### config.mk
export PLATFORM = asap7
export DESIGN_NAME = microop_sequencer
export DESIGN_NICKNAME = d
export VERILOG_FILES = /design/src/rtl/microop_sequencer.sv
export SDC_FILE = /design/constraint.sdc
export NUM_CORES = 1
export LEC_CHECK = 0
export BUFFER_PORTS_ARGS = -buffer_cell BUFx2_ASAP7_75t_R
export CAP_MARGIN = 0
export CORE_MARGIN = 1
export CORE_UTILIZATION = 50
export CORNER = BC
export DETAILED_ROUTE_END_ITERATION = 8
export PLACE_DENSITY = 0.73
export SLEW_MARGIN = 20
export SYNTH_ARGS = -nofsm -noshare
export SYNTH_HDL_FRONTEND = slang
export SYNTH_SLANG_ARGS = --single-unit
### constraint.sdc
# times in ps, capacitances in fF
create_clock -name clk -period 210 [get_ports clk]
set_input_delay 21 -clock clk [delete_from_list [all_inputs] [get_ports clk]]
set_output_delay 21 -clock clk [all_outputs]
set_load 0.5 [all_outputs]
### src/rtl/microop_sequencer.sv
`default_nettype none
// ============================================================================
//  Module      : microop_sequencer
//  Description : Fetch/decode/execute sequencer that turns a byte-coded
//                program held in synchronous RAM into 16-bit micro-op words
//                for the control unit, with an operand buffer, a status
//                handshake on the settle phase and sticky illegal reporting.
//  Revision    : 1.0 - initial release
// ============================================================================
module microop_sequencer (
    input  logic        clk,
    input  logic        rst_n,
    input  logic [7:0]  mem_dataout,
    input  logic [1:0]  status,
    output logic [15:0] control_signals,
    output logic [7:0]  ibuf,
    output logic        halted,
    output logic        illegal
);

    // Sequencer states; SETTLE may last several cycles, all others one.
    typedef enum logic [3:0] {
        S_FETCH   = 4'd0,
        S_FWAIT   = 4'd1,
        S_DECODE  = 4'd2,
        S_OPFETCH = 4'd3,
        S_OPWAIT  = 4'd4,
        S_OPINC   = 4'd5,
        S_EXEC    = 4'd6,
        S_ACT     = 4'd7,
        S_SETTLE  = 4'd8,
        S_HALT    = 4'd9
    } state_t;

    // Instruction class, decoded once when the opcode byte arrives.
    typedef enum logic [2:0] {
        OP_NOP  = 3'd0,
        OP_LDI  = 3'd1,
        OP_ALU  = 3'd2,
        OP_JMP  = 3'd3,
        OP_HALT = 3'd4,
        OP_ILL  = 3'd5
    } opclass_t;

    // Last settle cycle index before the handshake is declared lost.
    localparam logic [1:0] c_SETTLE_LAST  = 2'd3;
    // Status code that confirms the control unit consumed the action.
    localparam logic [1:0] c_STATUS_DONE  = 2'd1;
    // states field values carried in the top two bits of the word.
    localparam logic [1:0] c_STATES_IDLE  = 2'd0;
    localparam logic [1:0] c_STATES_XFER  = 2'd1;
    // Register-operand selector codes.
    localparam logic [1:0] c_ROP_NONE     = 2'd0;
    localparam logic [1:0] c_ROP_IBUF     = 2'd1;
    localparam logic [1:0] c_ROP_ALU      = 2'd2;

    state_t     r_state;
    state_t     w_next_state;
    opclass_t   r_class;
    opclass_t   w_fetch_class;
    logic [2:0] r_reg;
    logic [7:0] r_ibuf;
    logic [1:0] r_settle_cnt;
    logic [1:0] w_settle_cnt_next;
    logic       w_set_illegal;
    logic [15:0] r_ctrl;
    logic [15:0] w_next_word;
    logic       r_halted;
    logic       r_illegal;
    // Low after reset release until the first edge, so that the FETCH word
    // is presented for one full clock cycle before the machine advances.
    logic       r_run;

    // Assemble a micro-op word from its individual fields.
    function automatic logic [15:0] pack_word(
        input logic [1:0] states_f,
        input logic       ei,
        input logic       ea,
        input logic       csel,
        input logic       rd_en,
        input logic       ipopsel,
        input logic [1:0] ropsel,
        input logic [2:0] regsel,
        input logic [3:0] asel
    );
        return {states_f, ei, ea, csel, rd_en, ipopsel, ropsel, regsel, asel};
    endfunction

    // Classify the incoming program byte so only class and register are kept.
    always_comb begin
        w_fetch_class = OP_ILL;
        case (mem_dataout[7:4])
            4'h0:    w_fetch_class = OP_NOP;
            4'h1:    w_fetch_class = OP_LDI;
            4'h2:    w_fetch_class = OP_ALU;
            4'h4:    w_fetch_class = OP_JMP;
            4'hF:    w_fetch_class = OP_HALT;
            default: w_fetch_class = OP_ILL;
        endcase
    end

    // Next-state logic, settle-phase timeout counting and illegal detection.
    always_comb begin
        w_next_state      = r_state;
        w_settle_cnt_next = r_settle_cnt;
        w_set_illegal     = 1'b0;
        if (!r_run) begin
            w_next_state = S_FETCH;
        end else begin
            case (r_state)
                S_FETCH:   w_next_state = S_FWAIT;
                S_FWAIT:   w_next_state = S_DECODE;
                S_DECODE: begin
                    case (r_class)
                        OP_NOP:  w_next_state = S_FETCH;
                        OP_LDI,
                        OP_ALU,
                        OP_JMP:  w_next_state = S_OPFETCH;
                        OP_HALT: w_next_state = S_HALT;
                        default: begin
                            w_next_state  = S_HALT;
                            w_set_illegal = 1'b1;
                        end
                    endcase
                end
                S_OPFETCH: w_next_state = S_OPWAIT;
                S_OPWAIT:  w_next_state = S_OPINC;
                S_OPINC:   w_next_state = S_EXEC;
                S_EXEC:    w_next_state = (r_class == OP_ALU) ? S_FETCH : S_ACT;
                S_ACT: begin
                    w_next_state      = S_SETTLE;
                    w_settle_cnt_next = 2'd0;
                end
                S_SETTLE: begin
                    if (status == c_STATUS_DONE) begin
                        w_next_state = S_FETCH;
                    end else if (r_settle_cnt == c_SETTLE_LAST) begin
                        w_next_state  = S_HALT;
                        w_set_illegal = 1'b1;
                    end else begin
                        w_settle_cnt_next = r_settle_cnt + 2'd1;
                    end
                end
                S_HALT:    w_next_state = S_HALT;
                default:   w_next_state = S_FETCH;
            endcase
        end
    end

    // Micro-op word for the state being entered; registered at the edge.
    always_comb begin
        w_next_word = 16'h0000;
        case (w_next_state)
            S_FETCH,
            S_OPFETCH: w_next_word = pack_word(c_STATES_IDLE, 1'b0, 1'b0, 1'b1, 1'b1,
                                               1'b0, c_ROP_NONE, 3'd0, 4'd0);
            S_DECODE,
            S_OPINC:   w_next_word = pack_word(c_STATES_IDLE, 1'b1, 1'b0, 1'b0, 1'b0,
                                               1'b0, c_ROP_NONE, 3'd0, 4'd0);
            S_EXEC: begin
                if (r_class == OP_ALU) begin
                    w_next_word = pack_word(c_STATES_IDLE, 1'b0, 1'b1, 1'b0, 1'b0,
                                            1'b0, c_ROP_ALU, r_reg, r_ibuf[3:0]);
                end else begin
                    w_next_word = pack_word(c_STATES_XFER, 1'b0, 1'b0, 1'b0, 1'b0,
                                            1'b0, c_ROP_NONE, 3'd0, 4'd0);
                end
            end
            S_ACT: begin
                if (r_class == OP_LDI) begin
                    w_next_word = pack_word(c_STATES_IDLE, 1'b0, 1'b0, 1'b0, 1'b0,
                                            1'b0, c_ROP_IBUF, r_reg, 4'd0);
                end else if (r_class == OP_JMP) begin
                    w_next_word = pack_word(c_STATES_IDLE, 1'b1, 1'b0, 1'b0, 1'b0,
                                            1'b1, c_ROP_NONE, 3'd0, 4'd0);
                end else begin
                    w_next_word = 16'h0000;
                end
            end
            default:   w_next_word = 16'h0000;
        endcase
    end

    // State, output word, operand buffer and status flags.
    always_ff @(posedge clk or negedge rst_n) begin
        if (!rst_n) begin
            r_state      <= S_FETCH;
            r_run        <= 1'b0;
            r_class      <= OP_NOP;
            r_reg        <= 3'd0;
            r_ibuf       <= 8'h00;
            r_settle_cnt <= 2'd0;
            r_ctrl       <= 16'h0000;
            r_halted     <= 1'b0;
            r_illegal    <= 1'b0;
        end else begin
            r_run        <= 1'b1;
            r_state      <= w_next_state;
            r_ctrl       <= w_next_word;
            r_settle_cnt <= w_settle_cnt_next;
            r_halted     <= (w_next_state == S_HALT);
            if (w_set_illegal) begin
                r_illegal <= 1'b1;
            end
            if (r_state == S_FWAIT) begin
                r_class <= w_fetch_class;
                r_reg   <= mem_dataout[2:0];
            end
            if (r_state == S_OPWAIT) begin
                r_ibuf <= mem_dataout;
            end
        end
    end

    assign control_signals = r_ctrl;
    assign ibuf            = r_ibuf;
    assign halted          = r_halted;
    assign illegal         = r_illegal;

endmodule
`default_nettype wire
# [Word-level counts from Yosys, hierarchy flattened]
# Index checks and enable logic that the tools add are counted.
# Widths: inputs -> output; s select.
[word_totals] in_bits=12 out_inout_bits=26 regBits=39
[classes] reduce_logical=10 add_sub_neg=1 n_mux=19 eq_ne=27
[ops] op="$pmux 15 s4" count=1
[ops] op="$pmux 4 s10" count=1
[ops] op="$eq 4x3->1 const B" count=8
[ops] op="$mux 14" count=2
[ops] op="$eq 4x2->1 const B" count=5
[ops] op="$eq 4x4->1 const B" count=4
[ops] op="$mux 15" count=1
[ops] op="$pmux 3 s5" count=1
[ops] op="$logic_not 4->1" count=3
[ops] op="$mux 4" count=3
[ops] op="$eq 4x1->1 const B" count=2
[ops] op="$pmux 4 s2" count=1
[ops] op="$eq 3x2->1 const B" count=2
[ops] op="$reduce_or 5->1" count=1
[ops] op="$mux 1" count=4
[ops] op="$mux 2" count=2
[ops] op="$ne 2x2->1 const B" count=2
[ops] op="$pmux 2 s2" count=1
[ops] op="$reduce_and 4->1" count=1
[ops] op="$reduce_or 2->1" count=2
[ops] op="$eq 3x1->1 const B" count=1
[ops] op="$eq 3x3->1 const B" count=1
[ops] op="$logic_not 3->1" count=1
[ops] op="$mux 3" count=1
[ops] op="other kinds (6)" count=6

# [Longest topological paths before layout]
[logic_depth] depth_word=8 depth_mapped=8 mapped_depth_nobuf=6

# [Least setup slack after synthesis]
# Ideal clock, no wire load.
[synth_timing] path_type="reg2reg" from="register r_settle_cnt[0]" to="register r_ctrl[0], in the netlist control_signals[0]" t_arrival_ps=201.4 synth_period_minus_slack_ps=216.3 slack_ps=-6.3 path_stages_with_launch=8 path_cell_list="DFFASRHQNx1 > INVx2 > OA211x2 > AO32x2 > OR3x2 > OR5x1 > BUFx6f > NOR2x2"
[synth_between] elab_chain_cells=8 word_cells_on_any_way=14 classes_between="6 x eq/ne; 5 x mux; 3 x reduce/logical"
[synth_rtl] element="start: declaration" line="63" text="logic [1:0] r_settle_cnt;"
[synth_rtl] element="start signal: assignment" line="200" text="r_settle_cnt <= w_settle_cnt_next;"
[synth_rtl] element="$eq 2x2->1 *" line="137" text="end else if (r_settle_cnt == c_SETTLE_LAST) begin"
[synth_rtl] element="$mux 4 *" line="137"
[synth_rtl] element="$mux 4 *" line="135" text="if (status == c_STATUS_DONE) begin"
[synth_rtl] element="$pmux 4 s10 *" line="110" text="case (r_state)"
[synth_rtl] element="$mux 4 *" line="107" text="if (!r_run) begin"
[synth_rtl] element="$eq 4x2->1, or another cell as far along" line="153" text="case (w_next_state)"
[synth_rtl] element="$reduce_or 2->1" line="153"
[synth_rtl] element="$pmux 15 s4 *" line="153"
[synth_rtl] element="named net w_next_word[0]" line="67" text="logic [15:0] w_next_word;"
[synth_rtl] element="end signal: assignment" line="199" text="r_ctrl <= w_next_word;"
[synth_rtl] element="end: declaration" line="66" text="logic [15:0] r_ctrl;"
# Mark *: on every way through the listed nets, which the timed path passes. The rest lies on a longest branch.
# A chain may end at the register's enable or synchronous reset.

# [Worst setup path in the final report]
[layout_timing] from="register r_state[3]" to="register r_ctrl[3], in the netlist control_signals[3]"
[layout_between] elab_chain_cells=7 word_cells_on_any_way=23 classes_between="14 x eq/ne; 5 x mux; 4 x reduce/logical"
[layout_rtl] element="start: declaration" line="57" text="state_t r_state;"
[layout_rtl] element="start signal: assignment" line="198" text="r_state <= w_next_state;"
[layout_rtl] element="$mux 4" line="137"
[layout_rtl] element="$mux 4" line="135"
[layout_rtl] element="$pmux 4 s10 *" line="110"
[layout_rtl] element="$mux 4 *" line="107"
[layout_rtl] element="$eq 4x2->1, or another cell as far along" line="153"
[layout_rtl] element="$reduce_or 2->1" line="153"
[layout_rtl] element="$pmux 15 s4 *" line="153"
[layout_rtl] element="named net w_next_word[3]" line="67"
# Marked as above.

==> flow_summary.json <==
{
  "drtIter0Drc": 53,
  "port_buffers": 36,
  "dieHeight_um": 9.30,
  "wl_um": 458,
  "viasPerCell": 5.54,
  "die_x_um": 9.30,
  "reg2reg_from": "r_state[3]",
  "critical_path.startpoint": "r_state[3]",
  "worst_r2r_path_depth": 8,
  "path_cells": "BUFx6f, INVx4, AND4x1, AO32x2, OR3x2, OR5x1, BUFx6f, NOR2x2",
  "drive_gt1_share_pct": 40.1,
  "skew_ps": 3.10,
  "wl_m2_um": 170,
  "avgSynthCellArea_um2": 0.140,
  "violations": "setup timing",
  "maxSlewHeadroom_pct": 61.8,
  "place.gp.congestion": 0.514,
  "clk_latency_ps": 39,
  "place_area_um2": 33.3,
  "synth_seq_area_share_pct": 51.2,
  "status": "finished with violations",
  "root_buffer": "BUFx2",
  "finalPower_mw": 1.06,
  "worstPathMaxFanout": 8,
  "synthToLayoutAreaGrowth_pct": 30.6,
  "tightest_slew_ps": 122,
  "h-tree-depth": 2,
  "via_count": 1890,
  "hold_viol": 0,
  "crit_top_cell": "BUFx6f",
  "dr_wl_m4_um": 47,
  "layout.nets": 300,
  "grt_max_degree": 37,
  "yosysTopAreaCellShare_pct": 51.2,
  "whs_ps": 3.57,
  "final-setup-viol-count": 3,
  "path_class": "flop to flop",
  "multi_input_area_um2": 10.2,
  "ys_warn_count": 1,
  "largest_reg_flops": 13,
  "wl_m3_um": 218,
  "grt_pass1_vias": 1726,
  "worst_slack_ps": -0.571,
  "ir_worst_vdd_mv": 5.57,
  "r2r_setup_slack_ps": -0.6,
  "grt_overflow": 0,
  "core_area_um2": 50.8,
  "final.setup.tns_ps": -1.37,
  "syn_area_um2": 26.6,
  "cp.required_ps": 236,
  "row_count": 26,
  "start_util_pct": 52.4,
  "crit_path_start_kind": "flop",
  "dp_hpwl_um": 361,
  "ys_seq_elements": 36,
  "cts_buffers": 5,
  "grt_pass1_wl_um": 741,
  "crit_family": "simple AND/OR/NAND/NOR gates",
  "dieArea_um2": 86.5,
  "critPathArrivalTime_ps": 236,
  "max_cap_viol_count": 0,
  "crit_end": "control_signals[3]",
  "timing.rr.end": "control_signals[3]",
  "p_leak_nw": 17.4,
  "seqCellArea_um2": 13.6,
  "layout_worst_path_cycle_share_pct": 100,
  "path_clk_slew_ps": 26,
  "synth_cell_types": 32,
  "drc_errors": 0,
  "final_area_um2": 34.8,
  "power_density_nw_per_um2": 30400,
  "syn_inst": 190,
  "finalMaxSlewViolations": 0,
  "utilization_pct": 68.5,
  "drtPass1Iterations": 3,
  "slowest_delay_ps": 46,
  "fin_crit_ps": 211,
  "endpoint_kind": "flop",
  "diodes": 0,
  "final_antenna_net_count": 0,
  "crit_cells": 8,
  "cts_tree": "done",
  "crit_slowest_cell": "DFFASRHQNx1",
  "io-pin-count": 38,
  "grt_usage_pct": 6.74,
  "yosys.area.top_type": "DFFASRHQNx1",
  "clock-sinks": 36,
  "fill_cells": 273,
  "synthTopCellsByArea": "DFFASRHQNx1, AND2x2, AO21x1, INVx1, OR3x1",
  "path_buf_inv": 3,
  "grt_setup_unrepaired": "yes",
  "hold_path.class": "input port to flop",
  "routedWlPerCell_um": 1.34,
  "cts.path.max_buffers": 2,
  "fmax_mhz": 4750
}
[power by group]
part	internal (mW)	switching, mW	total (mW)
sequential	0.313	0.0532	0.366
combinational	0.277	0.252	0.529
clock	0.0701	0.0915	0.162
[stage by stage]
stage | setup slack [ps] | cells
global placement | 5.11 | 324
finish | -0.571 | 341
detailed placement | 3.19 | 324
floorplan | -1.58 | 226
global route | -3.74 | 341
CTS | 0.696 | 339
[worst min-delay path by stage]
stage,start,end,cells after the start
floorplan,rst_n,control_signals[0],0
finish,mem_dataout[3],ibuf[3],3
CTS,mem_dataout[3],ibuf[3],3
detailed placement,mem_dataout[0],r_reg[0],2
global route,mem_dataout[3],ibuf[3],3
global placement,mem_dataout[2],r_reg[2],2
[cells by family after synthesis]
logic type,after synthesis,synth area share [%]
other,2,0.328
adder cells (fa/ha/maj),1,0.493
XOR/XNOR,1,0.602
buffers and inverters,50,10.2
AO/OA/AOI/OAI,36,14.0
AND/OR/NAND/NOR,64,23.2
flip-flops,36,51.2
[layer usage]
metal	GRT usage [%]	share of wire, %	vias to the layer above
M2	14.4	37	1005
M7	0	0	-
M4	2.63	10	26
M3	13.2	48	95
M5	2.79	4.6	0
M1	-	-	764
M6	0	0	0
[timing repair]
action                                  in CTS  in global routing
gates cloned                                 0                  0
endpoints found under the setup margin       4                  8
hold buffers                                 6                  0
endpoints found under the hold margin       10                  0
setup buffers                                1                  2
gates resized for setup                      0                  1
pin swaps                                    0                  3
[area by class of cell]
type | instances | area share, %
multi-input combinational | 102 | 29.2
sequential | 36 | 39.2
tie | 38 | 4.78
clock inverter | 2 | 0.461
timing repair buffer | 65 | 14.9
clock buffer | 6 | 1.72
inverter | 40 | 5.32
tap | 52 | 4.36
[worst register-to-register path: cells and delay by family, from the launching register on]
family | cells | stage delay (ps)
AOI/OAI and AO/OA | 1 | 28
buffers and inverters | 3 | 45
and+or+nand+nor | 4 | 80
DFF | 1 | 46
[placed cells by master, fill, tap and decap left out, types with 3 or more instances in the layout]
cell,count
NAND2x1,3
AOI21x1,5
NOR2x1,5
DFFASRHQNx1,36
NOR2x2,5
AND3x1,7
OR4x1,5
TIEHIx1,37
OA21x2,5
AND2x2,18
BUFx3,21
AND4x1,6
OR2x2,3
BUFx2,47
INVx2,4
OR3x1,9
INVx1,35
AO21x1,18
[cells in the mapped netlist, drive strengths merged]
cell type and instances:
NOR2 10, INV 40, AO21 18, BUF 10
OA21 5, OR3 10, AOI21 5, AND3 7
TIEHI 1, NOR3 1, OR5 1, OA211 2
NAND2 3, TIELO 1, AND2 18, AND4 6
AO32 3, OA31 1, XNOR2 1, MAJ 1
OAI21 2, OR2 3, DFFASRHQN 36, OR4 5
Note: power is estimated with default switching activity, not from simulation.
